==> src/rtl/johnson_updown_counter_param.sv <==
// Parametrised Johnson (twisted-ring) up/down counter with registered phase index,
// wrap pulse, synchronous phase load and self-correction of illegal codes.
module johnson_updown_counter_param #(
  parameter int WIDTH       = 4,
  parameter int RESET_PHASE = 0,
  localparam int PW         = $clog2(2 * WIDTH)
) (
  input  logic             clk,
  input  logic             rst,
  input  logic             enable,
  input  logic             up_down,
  input  logic             load,
  input  logic [PW-1:0]    load_phase,
  output logic [WIDTH-1:0] count,
  output logic [PW-1:0]    phase,
  output logic             wrap,
  output logic             load_err,
  output logic             state_err
);

  localparam int            NPH        = 2 * WIDTH;
  localparam logic [PW-1:0] LAST_PHASE = PW'(NPH - 1);
  localparam logic [PW-1:0] RST_PHASE  = PW'(RESET_PHASE);
  localparam logic [PW-1:0] ONE_PHASE  = PW'(1);

  // Phase k: low k bits set up to WIDTH, then low (k-WIDTH) bits cleared.
  function automatic logic [WIDTH-1:0] code_of(input logic [PW-1:0] k);
    logic [WIDTH-1:0] c;
    int kk;
    kk = 0;
    kk[PW-1:0] = k;
    for (int i = 0; i < WIDTH; i++) begin
      c[i] = (kk <= WIDTH) ? (i < kk) : (i >= kk - WIDTH);
    end
    return c;
  endfunction

  function automatic logic in_range(input logic [PW-1:0] k);
    int kk;
    kk = 0;
    kk[PW-1:0] = k;
    return kk < NPH;
  endfunction

  logic             illegal;
  logic             load_ok;
  logic [WIDTH-1:0] load_code;
  logic [WIDTH-1:0] up_code;
  logic [WIDTH-1:0] down_code;
  logic [PW-1:0]    up_phase;
  logic [PW-1:0]    down_phase;

  // A state is legal only if phase is in range and count is exactly its code,
  // which also rules out every non-Johnson pattern of count.
  always_comb begin
    illegal    = !in_range(phase) || (count != code_of(phase));
    load_ok    = in_range(load_phase);
    load_code  = code_of(load_phase);
    up_code    = {count[WIDTH-2:0], ~count[WIDTH-1]};
    down_code  = {~count[0], count[WIDTH-1:1]};
    up_phase   = (phase == LAST_PHASE) ? '0 : phase + ONE_PHASE;
    down_phase = (phase == '0) ? LAST_PHASE : phase - ONE_PHASE;
  end

  always_ff @(posedge clk) begin
    if (rst) begin
      count     <= code_of(RST_PHASE);
      phase     <= RST_PHASE;
      wrap      <= 1'b0;
      load_err  <= 1'b0;
      state_err <= 1'b0;
    end else begin
      wrap      <= 1'b0;
      load_err  <= 1'b0;
      state_err <= 1'b0;
      if (illegal) begin
        count     <= '0;
        phase     <= '0;
        state_err <= 1'b1;
      end else if (load) begin
        if (load_ok) begin
          count <= load_code;
          phase <= load_phase;
        end else begin
          load_err <= 1'b1;
        end
      end else if (enable) begin
        if (up_down) begin
          count <= up_code;
          phase <= up_phase;
          wrap  <= (phase == LAST_PHASE);
        end else begin
          count <= down_code;
          phase <= down_phase;
          wrap  <= (phase == '0);
        end
      end
    end
  end

endmodule

==> config.mk <==
export PLATFORM = ihp-sg13g2
export DESIGN_NAME = johnson_updown_counter_param
export DESIGN_NICKNAME = d
export VERILOG_FILES = /design/src/rtl/johnson_updown_counter_param.sv
export SDC_FILE = /design/constraint.sdc
export NUM_CORES = 1
export LEC_CHECK = 0
export BUFFER_PORTS_ARGS = -buffer_cell sg13g2_buf_2
export CORE_AREA = 18 18 81 84
export CTS_CLUSTER_DIAMETER = 60
export DETAILED_ROUTE_END_ITERATION = 16
export DIE_AREA = 0 0 99 102
export PLACE_DENSITY = 0.57
export SLEW_MARGIN = 10
export SYNTH_ARGS = -nofsm -noshare
export SYNTH_HDL_FRONTEND = slang
export SYNTH_SLANG_ARGS = --single-unit
==> constraint.sdc <==
create_clock -name clk -period 1.09 [get_ports clk]
set_input_delay 0.0545 -clock clk [delete_from_list [all_inputs] [get_ports clk]]
set_output_delay 0.0545 -clock clk [all_outputs]
set_load 0.05 [all_outputs]
; Word-level counts from Yosys, hierarchy flattened
; Cells that the tools add are included.
[classes]
n_eq_ne = 2
add_sub_neg = 4
bitwise = 3
mux = 18
n_reduce_logical = 4
order_cmp = 18
[ops]
columns = cell, n
row1 = $ge A3 B4 Y1 const A, 4
row2 = $mux W3, 5
row3 = $lt A1 B3 Y1 const A, 4
row4 = $lt A2 B3 Y1 const A, 4
row5 = $mux W4, 3
row6 = $mux W1, 10
row7 = $ge A1 B4 Y1 const A, 2
row8 = $ge A2 B4 Y1 const A, 2
row9 = $sub A3 B3 Y4 const B, 2
row10 = $le A3 B3 Y1 const B, 2
row11 = $ne A4 B4 Y1, 1
row12 = $reduce_or A4 Y1, 1
row13 = $add A3 B1 Y3 const B, 1
row14 = $eq A3 B3 Y1 const B, 1
row15 = $logic_not A3 Y1, 1
row16 = $not A1 Y1, 3
row17 = $sub A3 B1 Y3 const B, 1
row18 = $reduce_bool A2 Y1, 1
row19 = $reduce_or A2 Y1, 1
[word_totals]
word_cells = 53
input_bits = 8
output_inout_bits = 10
ff_bits = 9

; Longest topological paths before layout
; Gate-level depths: netlist of run 1.
[logic_depth]
word_depth = 5
ltp_mapped = 6
depth_no_buf = 4

; Worst setup path after synthesis of run 1
; Ideal clock, no wire load.
[synth_path]
path_type = reg2reg
from = register phase[2]
to = register count[2]
setup_time_ps = 139
slack_ps = -63
stages_incl_launch_ff = 6
arrival_ps = 1014
required_time_ps = 951
cell_sequence = dfrbpq_1 and2_2 a221oi_1 or4_1 buf_4 a221oi_1
[synth_via]
elab_chain_len = 5
word_cells_on_any_way = 16
cone_classes = add/sub: 1 / order compare: 9 / eq/ne: 1 / mux: 4 / reduce/logical: 1
[synth_lines]
columns = item, line
row1 = "start, declared", 15  ; output logic [PW-1:0] phase,
row2 = "start signal, assigned", 83  ; phase <= load_phase;
row3 = "start signal, assigned", 90  ; phase <= up_phase;
row4 = "start signal, assigned", 94  ; phase <= down_phase;
row5 = $sub A3 B3 Y4, 33  ; c[i] = (kk <= WIDTH) ? (i < kk) : (i >= kk - WIDTH);
row6 = $ge A1 B4 Y1 (tied with other cells), 33
row7 = $mux W1, 33
row8 = $ne A4 B4 Y1 (*), 56  ; illegal = !in_range(phase) || (count != code_of(phase));
row9 = $reduce_or A2 Y1 (no line) (*), -
row10 = "end signal, assigned", 67  ; count <= code_of(RST_PHASE);
row11 = "end signal, assigned", 82  ; count <= load_code;
row12 = "end signal, assigned", 89  ; count <= up_code;
row13 = "end, declared", 14  ; output logic [WIDTH-1:0] count,
; Every way passes the cells marked *; elsewhere a longest branch is shown, timed or not.
; A chain may end at the register's enable or synchronous reset.

; Worst setup path after layout of run 1
; Same ends and word-level chain as after synthesis.

==> results of run 1 <==
-- worst max-delay path, delay by kind of cell (launching register included) --
kind	cells	cell delay, ns
and+or+nand+nor	1	0.12
AOI/OAI and AO/OA	1	0.18
xor gates and xnor gates	2	0.26
buffers and inverters	1	0.14
DFF	1	0.23
-- cell usage after synthesis (all sizes together) --
| cell type | number | area share, % |
|---|---|---|
| a21oi | 1 | 0.78 |
| nor2 | 3 | 2.2 |
| tiehi | 1 | 0.62 |
| nand3 | 2 | 1.6 |
| nand3b | 1 | 1.1 |
| and3 | 2 | 2.2 |
| buf | 6 | 4.7 |
| xor2 | 3 | 3.7 |
| dfrbpq | 9 | 38 |
| xnor2 | 4 | 5.0 |
| tielo | 1 | 0.62 |
| a21o | 2 | 2.2 |
| nand4 | 1 | 0.93 |
| or4 | 2 | 2.5 |
| and2 | 2 | 1.7 |
| nand2 | 8 | 5.0 |
| a221oi | 10 | 12 |
| nand2b | 2 | 1.6 |
| o21ai | 10 | 7.8 |
| nor2b | 4 | 3.1 |
| inv | 4 | 1.9 |
| a22oi | 1 | 0.93 |
-- power by group through the flow --
stage | sequential [W] | clock (W) | combinational (W)
after floorplan | 0.000872 | 0 | 0.000401
after global placement | 0.000731 | 0 | 0.000714
after detailed placement | 0.000735 | 0 | 0.000717
after CTS | 0.000727 | 0.000140 | 0.000720
after global routing | 0.000718 | 0.000159 | 0.000885
final | 0.000706 | 0.000132 | 0.000810
-- cells in the final DEF (no fill, tap or decap), types with 2 or more instances in the layout --
| master | synthesis | routed |
|---|---|---|
| a21o_1 | 2 | 2 |
| a221oi_1 | 10 | 10 |
| and3_1 | 2 | 2 |
| buf_1 | 3 | 13 |
| buf_2 | 2 | 20 |
| dfrbpq_1 | 9 | 4 |
| dfrbpq_2 | 0 | 5 |
| inv_1 | 4 | 5 |
| nand2_1 | 8 | 8 |
| nand2b_1 | 2 | 2 |
| nand3_1 | 2 | 2 |
| nor2_1 | 2 | 2 |
| nor2b_1 | 4 | 4 |
| o21ai_1 | 10 | 10 |
| or4_1 | 2 | 2 |
| tiehi | 1 | 9 |
| xnor2_1 | 4 | 4 |
| xor2_1 | 3 | 3 |
-- stage by stage --
stage                     area [um2]  cells
after CTS                       1404    106
final                           1477    116
after global placement          1372    102
after floorplan                 1236     87
after detailed placement        1372    102
after global routing            1477    116
-- sequential cells by signal, indices dropped and copies added, names as in the netlist --
register   flops
phase          3
count          4
state_err      1
wrap           1
-- metal layers --
metal / part of all wire, % / vias up / GRT usage, %
Metal3: 42 / 29 / 5.203
Metal2: 53 / 271 / 8.980
Metal1: - / 354 / -
Metal4: 5.5 / 0 / 0
Metal5: 0 / - / 0
-- timing repair --
| action | CTS | global route |
|---|---|---|
| setup endpoints to repair | 0 | 7 |
| resized for setup | 0 | 0 |
| setup buffers | 0 | 10 |
-- cell families after synthesis --
logic type             share of synthesized area [%]
AND/OR/NAND/NOR                                21.74
AO/OA/AOI/OAI                                  24.07
flip-flops                                     37.73
XOR/XNOR                                       8.696
other                                          1.242
buffers and inverters                          6.522
-- final cells by class --
type                            instances  share of cell area [%]
Multi-Input combinational cell         58                   43.12
Inverter                                4                   1.474
Clock inverter                          1                  0.3686
Tie cell                               10                   4.914
Sequential cell                         9                   30.47
Clock buffer                            3                   1.843
Timing Repair Buffer                   31                   17.81
-- how the worst min path moves through the flow --
stage	to	cells after the start
after global placement	count[0]$_SDFFE_PP0P_	2
after global routing	count[0]$_SDFFE_PP0P_	2
after detailed placement	phase[0]$_SDFFE_PP0P_	2
after floorplan	count[0]$_SDFFE_PP0P_	1
final	phase[0]$_SDFFE_PP0P_	2
after CTS	phase[0]$_SDFFE_PP0P_	2
==> impl_metrics.yaml, run 1 <==
placed_design:
  pre_cts_ws_ns: 0.03824
  gp_congestion: 0.5302
  dp_hpwl_mm: 1.859
  io_buffers: 16
cts:
  cts_root_buffer: "buf_2"
  cts_num_sinks: 9
  cts.path.max_buffers: 2
  holdBufCountCts: 0
  clkTransAtPathRegs_ns: 0.06
  insertion_delay_ns: 0.16
  tritoncts: "done"
  htree_num_levels: 1
  cts_buffers: 3
critical_path:
  critPathCapture: "count[2]$_SDFFE_PP0P_"
  crit_required_ns: 1.11
  critPathLaunchType: "register"
  worst_setup_path_end_kind: "register"
  cp_cell_sequence: "xor2_1, xnor2_1, nand3b_1, buf_2, a221oi_1"
  crit_path_start: "phase[2]$_SDFFE_PP0P_"
  ff2ff_path_depth: 5
  critPathSlowestCell: "dfrbpq_2"
  critical_path_class: "reg -> reg"
  worstPathMaxFanout: 8
  worstReg2RegStart: "phase[2]$_SDFFE_PP0P_"
  cp.arrival_ns: 1.08
  ff2ff_setup_slack_ns: 0.03
  rr_endpoint: "count[2]$_SDFFE_PP0P_"
  cpPeakStageDelay_ns: 0.23
synth:
  synth_cells: 79
  synth_seq_cells: 9
  synth_area_um2: 1168
  synth_cell_types: 26
  ys_seq_area_share_pct: 37.73
  syn_avg_cell_area_um2: 14.79
  synth_warnings: 1
die:
  die_w_um: 99
  taps: 0
  io_pins: 18
  dieArea_um2: 10100
  core_area_um2: 4010
  num_rows: 17
  initial_core_util_pct: 29.14
  die_h_um: 102
sta:
  period_needed_ns: 1.065
  setup_viol: 0
  grt_setup_unrepaired: "yes"
  drv_slew: 0
  fin_setup_tns_ns: 0
  fin_skew_ns: 0.009792
  worst_pin_slew_ns: 0.1786
  setup_slack_ns: 0.02548
  period_share_pct: 97.66
  slew_headroom_pct: 92.88
  final-hold-violation-count: 0
  maxClockFrequency_mhz: 939.4
  drv_fanout: 0
  fin_hold_ws_ns: 0.03177
global_routing:
  grt_max_degree: 9
  gr-usage-all-layers_pct: 3.452
  antenna_found_initial: 0
  overflow: 0
  grt_pass1_vias: 619
  grt_pass1_wl_mm: 3.722
pwr:
  seq_power_share_pct: 42.9
  ir_worst_vdd_mv: 7.155
  p_clk_share_pct: 8.0
  intPower_w: 0.001023
  p_sw_share_pct: 37.90
  fin_total_pwr_w: 0.001647
  powerDensity_nw_per_um2: 1115
  p_switching_w: 0.0006243
  p_leak_nw: 159.9
  pwr-share-comb_pct: 49.2
finish:
  area_growth_pct: 26.40
  diodes: 0
  final_util_pct: 36.83
  final_layout_size_suffix_gt1_share_pct: 24.14
  regArea_um2: 450.0
  fin_nets: 125
  num-fill-cells: 283
  multi_input_area_um2: 636.9
routing:
  route.detailed.drc: 0
  routed-wl-metal4_um: 131
  dr_wl_metal3_mm: 1.002
  viasPerCell: 5.638
  vias: 654
  wl_metal2_mm: 1.263
  routedWlPerCell_um: 20.66
  dr.first_iter.drc_count: 51
  drtPass1Iterations: 4
  routed_wl_mm: 2.397
  ant_nets: 0
worst_hold_path:
  min_from: "rst"
  holdCritPathClass: "in -> reg"
flow_run:
  cap_violations: 0
status:
  status: "finished clean"
No activity file was read; power rests on OpenSTA's default activity.
==> run 2, diff against run 1 <==
PLACE_DENSITY = 0.49   (was 0.57)
REMOVE_ABC_BUFFERS = 1   (was not set)
==> run 2 against run 1 <==
Combinational power is 3.7% lower. Non-clock buffer count is 4 lower. Global-route usage is 0.11 points higher. Hold slack better by 0.015 ns. Flip-flop and latch count stayed put. Sequential power is 3.0% lower. Clock power is 5% lower. Power is 3.5% lower. Critical path type unchanged. Cell count is 3.4% lower.
==> impl_metrics.yaml, run 2 (synthesis results as in run 1) <==
status:
  status: "finished clean"
critical_path:
  cp.arrival_ns: 1.06
  cp_common_cell: "a221oi_1"
  crit_family: "simple AND/OR/NAND/NOR gates"
  cpPeakStageDelay_ns: 0.23
  critPathLaunchType: "register"
  critPathSlowestCell: "dfrbpq_1"
  worst_setup_path_end_kind: "register"
  critical_path_class: "reg -> reg"
  crit_required_ns: 1.10
  worstPathMaxFanout: 8
  crit_buf_inv: 1
  cp_cell_sequence: "and2_1, a221oi_1, or4_1, buf_4, a221oi_1"
routing:
  vias: 628
  drtPass1Iterations: 3
  routedWlPerCell_um: 20.55
  ant_nets: 0
  routed_wl_mm: 2.302
  dr.first_iter.drc_count: 67
  viasPerCell: 5.607
  route.detailed.drc: 0
flow_run:
  cap_violations: 0
sta:
  drv_slew: 0
  fin_skew_ns: 0.0007334
  period_share_pct: 96.13
  period_needed_ns: 1.048
  drv_fanout: 0
  slew_headroom_pct: 92.85
  worst_pin_slew_ns: 0.1792
  grt_setup_unrepaired: "yes"
  final-hold-violation-count: 0
  maxClockFrequency_mhz: 954.4
  setup_viol: 0
pwr:
  seq_power_share_pct: 43.1
  p_clk_share_pct: 7.9
  p_switching_w: 0.0006063
  powerDensity_nw_per_um2: 1097
  pwr-share-comb_pct: 49.0
  fin_total_pwr_w: 0.001590
  p_leak_nw: 160.2
  p_sw_share_pct: 38.14
  ir_worst_vdd_mv: 3.454
  intPower_w: 0.0009832
die:
  die_h_um: 102
  taps: 0
  die_w_um: 99
  num_rows: 17
  io_pins: 18
  core_area_um2: 4010
  dieArea_um2: 10100
  initial_core_util_pct: 29.14
global_routing:
  grt_pass1_wl_mm: 3.844
  overflow: 0
  antenna_found_initial: 0
  grt_pass1_vias: 643
  gr-usage-all-layers_pct: 3.567
  grt_max_degree: 9
finish:
  top_register: "count"
  diodes: 0
  area_growth_pct: 24.07
  largest_reg_flops: 4
  design_area_um2: 1450
  largestRegisters: "count: 4 flops, phase: 3 flops"
  fin_nets: 121
  final_layout_size_suffix_gt1_share_pct: 23.21
  final_cell_mix: "20 x buf_2, 10 x a221oi_1, 10 x o21ai_1, 9 x tiehi"
  instances_no_fill: 112
  final_common_cell: "buf_2"
cts:
  cts_buffers: 3
  clkTransAtPathRegs_ns: 0.05
  htree_num_levels: 1
  holdBufCountCts: 0
  cts_root_buffer: "buf_2"
  insertion_delay_ns: 0.15
  cts.path.max_buffers: 2
  cts_num_sinks: 9
  tritoncts: "done"
placed_design:
  dp_hpwl_mm: 1.880
  place_inst: 107
  io_buffers: 16
  gp_congestion: 0.4954
  dpl-instance-area_um2: 1401
worst_hold_path:
  holdCritPathClass: "in -> reg"
-- run 2: worst paths after layout --
check | from | end | slack, ns | depth (start not counted)
worst max register to register | count[1]$_SDFFE_PP0P_ | count[2]$_SDFFE_PP0P_ | 0.04 | 5
worst min-delay path | rst | phase[0]$_SDFFE_PP0P_ | 0.05 | 2
worst min register to register | phase[1]$_SDFFE_PP0P_ | wrap$_SDFF_PP0_ | 0.39 | 2
worst max-delay path | count[1]$_SDFFE_PP0P_ | count[2]$_SDFFE_PP0P_ | 0.04 | 5
-- run 2: layout make-up --
type	instances	area (um2)
sequential	9	444.5
tie	10	72.58
timing repair buffer	27	241.3
clock inverter	1	5.443
inverter	4	21.77
clock buffer	3	27.22
multi-input combinational	58	636.9
fill	283	2560
-- run 2: metal layers --
layer	GRT usage, %	routed length, um
Metal5	0	0
Metal3	4.719	935
Metal2	10.11	1356
Metal4	0	10
-- run 2: power groups by stage --
stage / sequential [W] / clock, W / combinational, W
after detailed placement: 0.000690 / 0 / 0.000779
after global placement: 0.000689 / 0 / 0.000771
after global routing: 0.000698 / 0.000145 / 0.000858
after CTS: 0.000683 / 0.000132 / 0.000784
final: 0.000685 / 0.000125 / 0.000780
after floorplan: 0.000874 / 0 / 0.000317
-- run 2: metrics by stage --
step | hold WS [ns] | setup WS (ns) | setup TNS [ns] | utilization (%)
after floorplan | 0.1103 | -0.1038 | -0.8863 | -
after global placement | 0.2173 | 0.03741 | 0 | 34.93
after detailed placement | 0.2121 | 0.02768 | 0 | 34.93
after CTS | 0.03953 | 0.005491 | 0 | 35.75
after global routing | 0.04018 | -0.04369 | -0.1893 | 36.15
final | 0.04703 | 0.04219 | 0 | 36.15
-- run 2: worst register-to-register path, stage by stage, from the launching register on --
cell and delay [ns]:
dfrbpq_1 0.23, and2_1 0.12, a221oi_1 0.08, or4_1 0.21
buf_4 0.10, a221oi_1 0.16
-- run 2: what timing repair did --
item                       CTS  global route
setup buffers                0             1
setup endpoints to repair    0             7
gates resized for setup      0             3
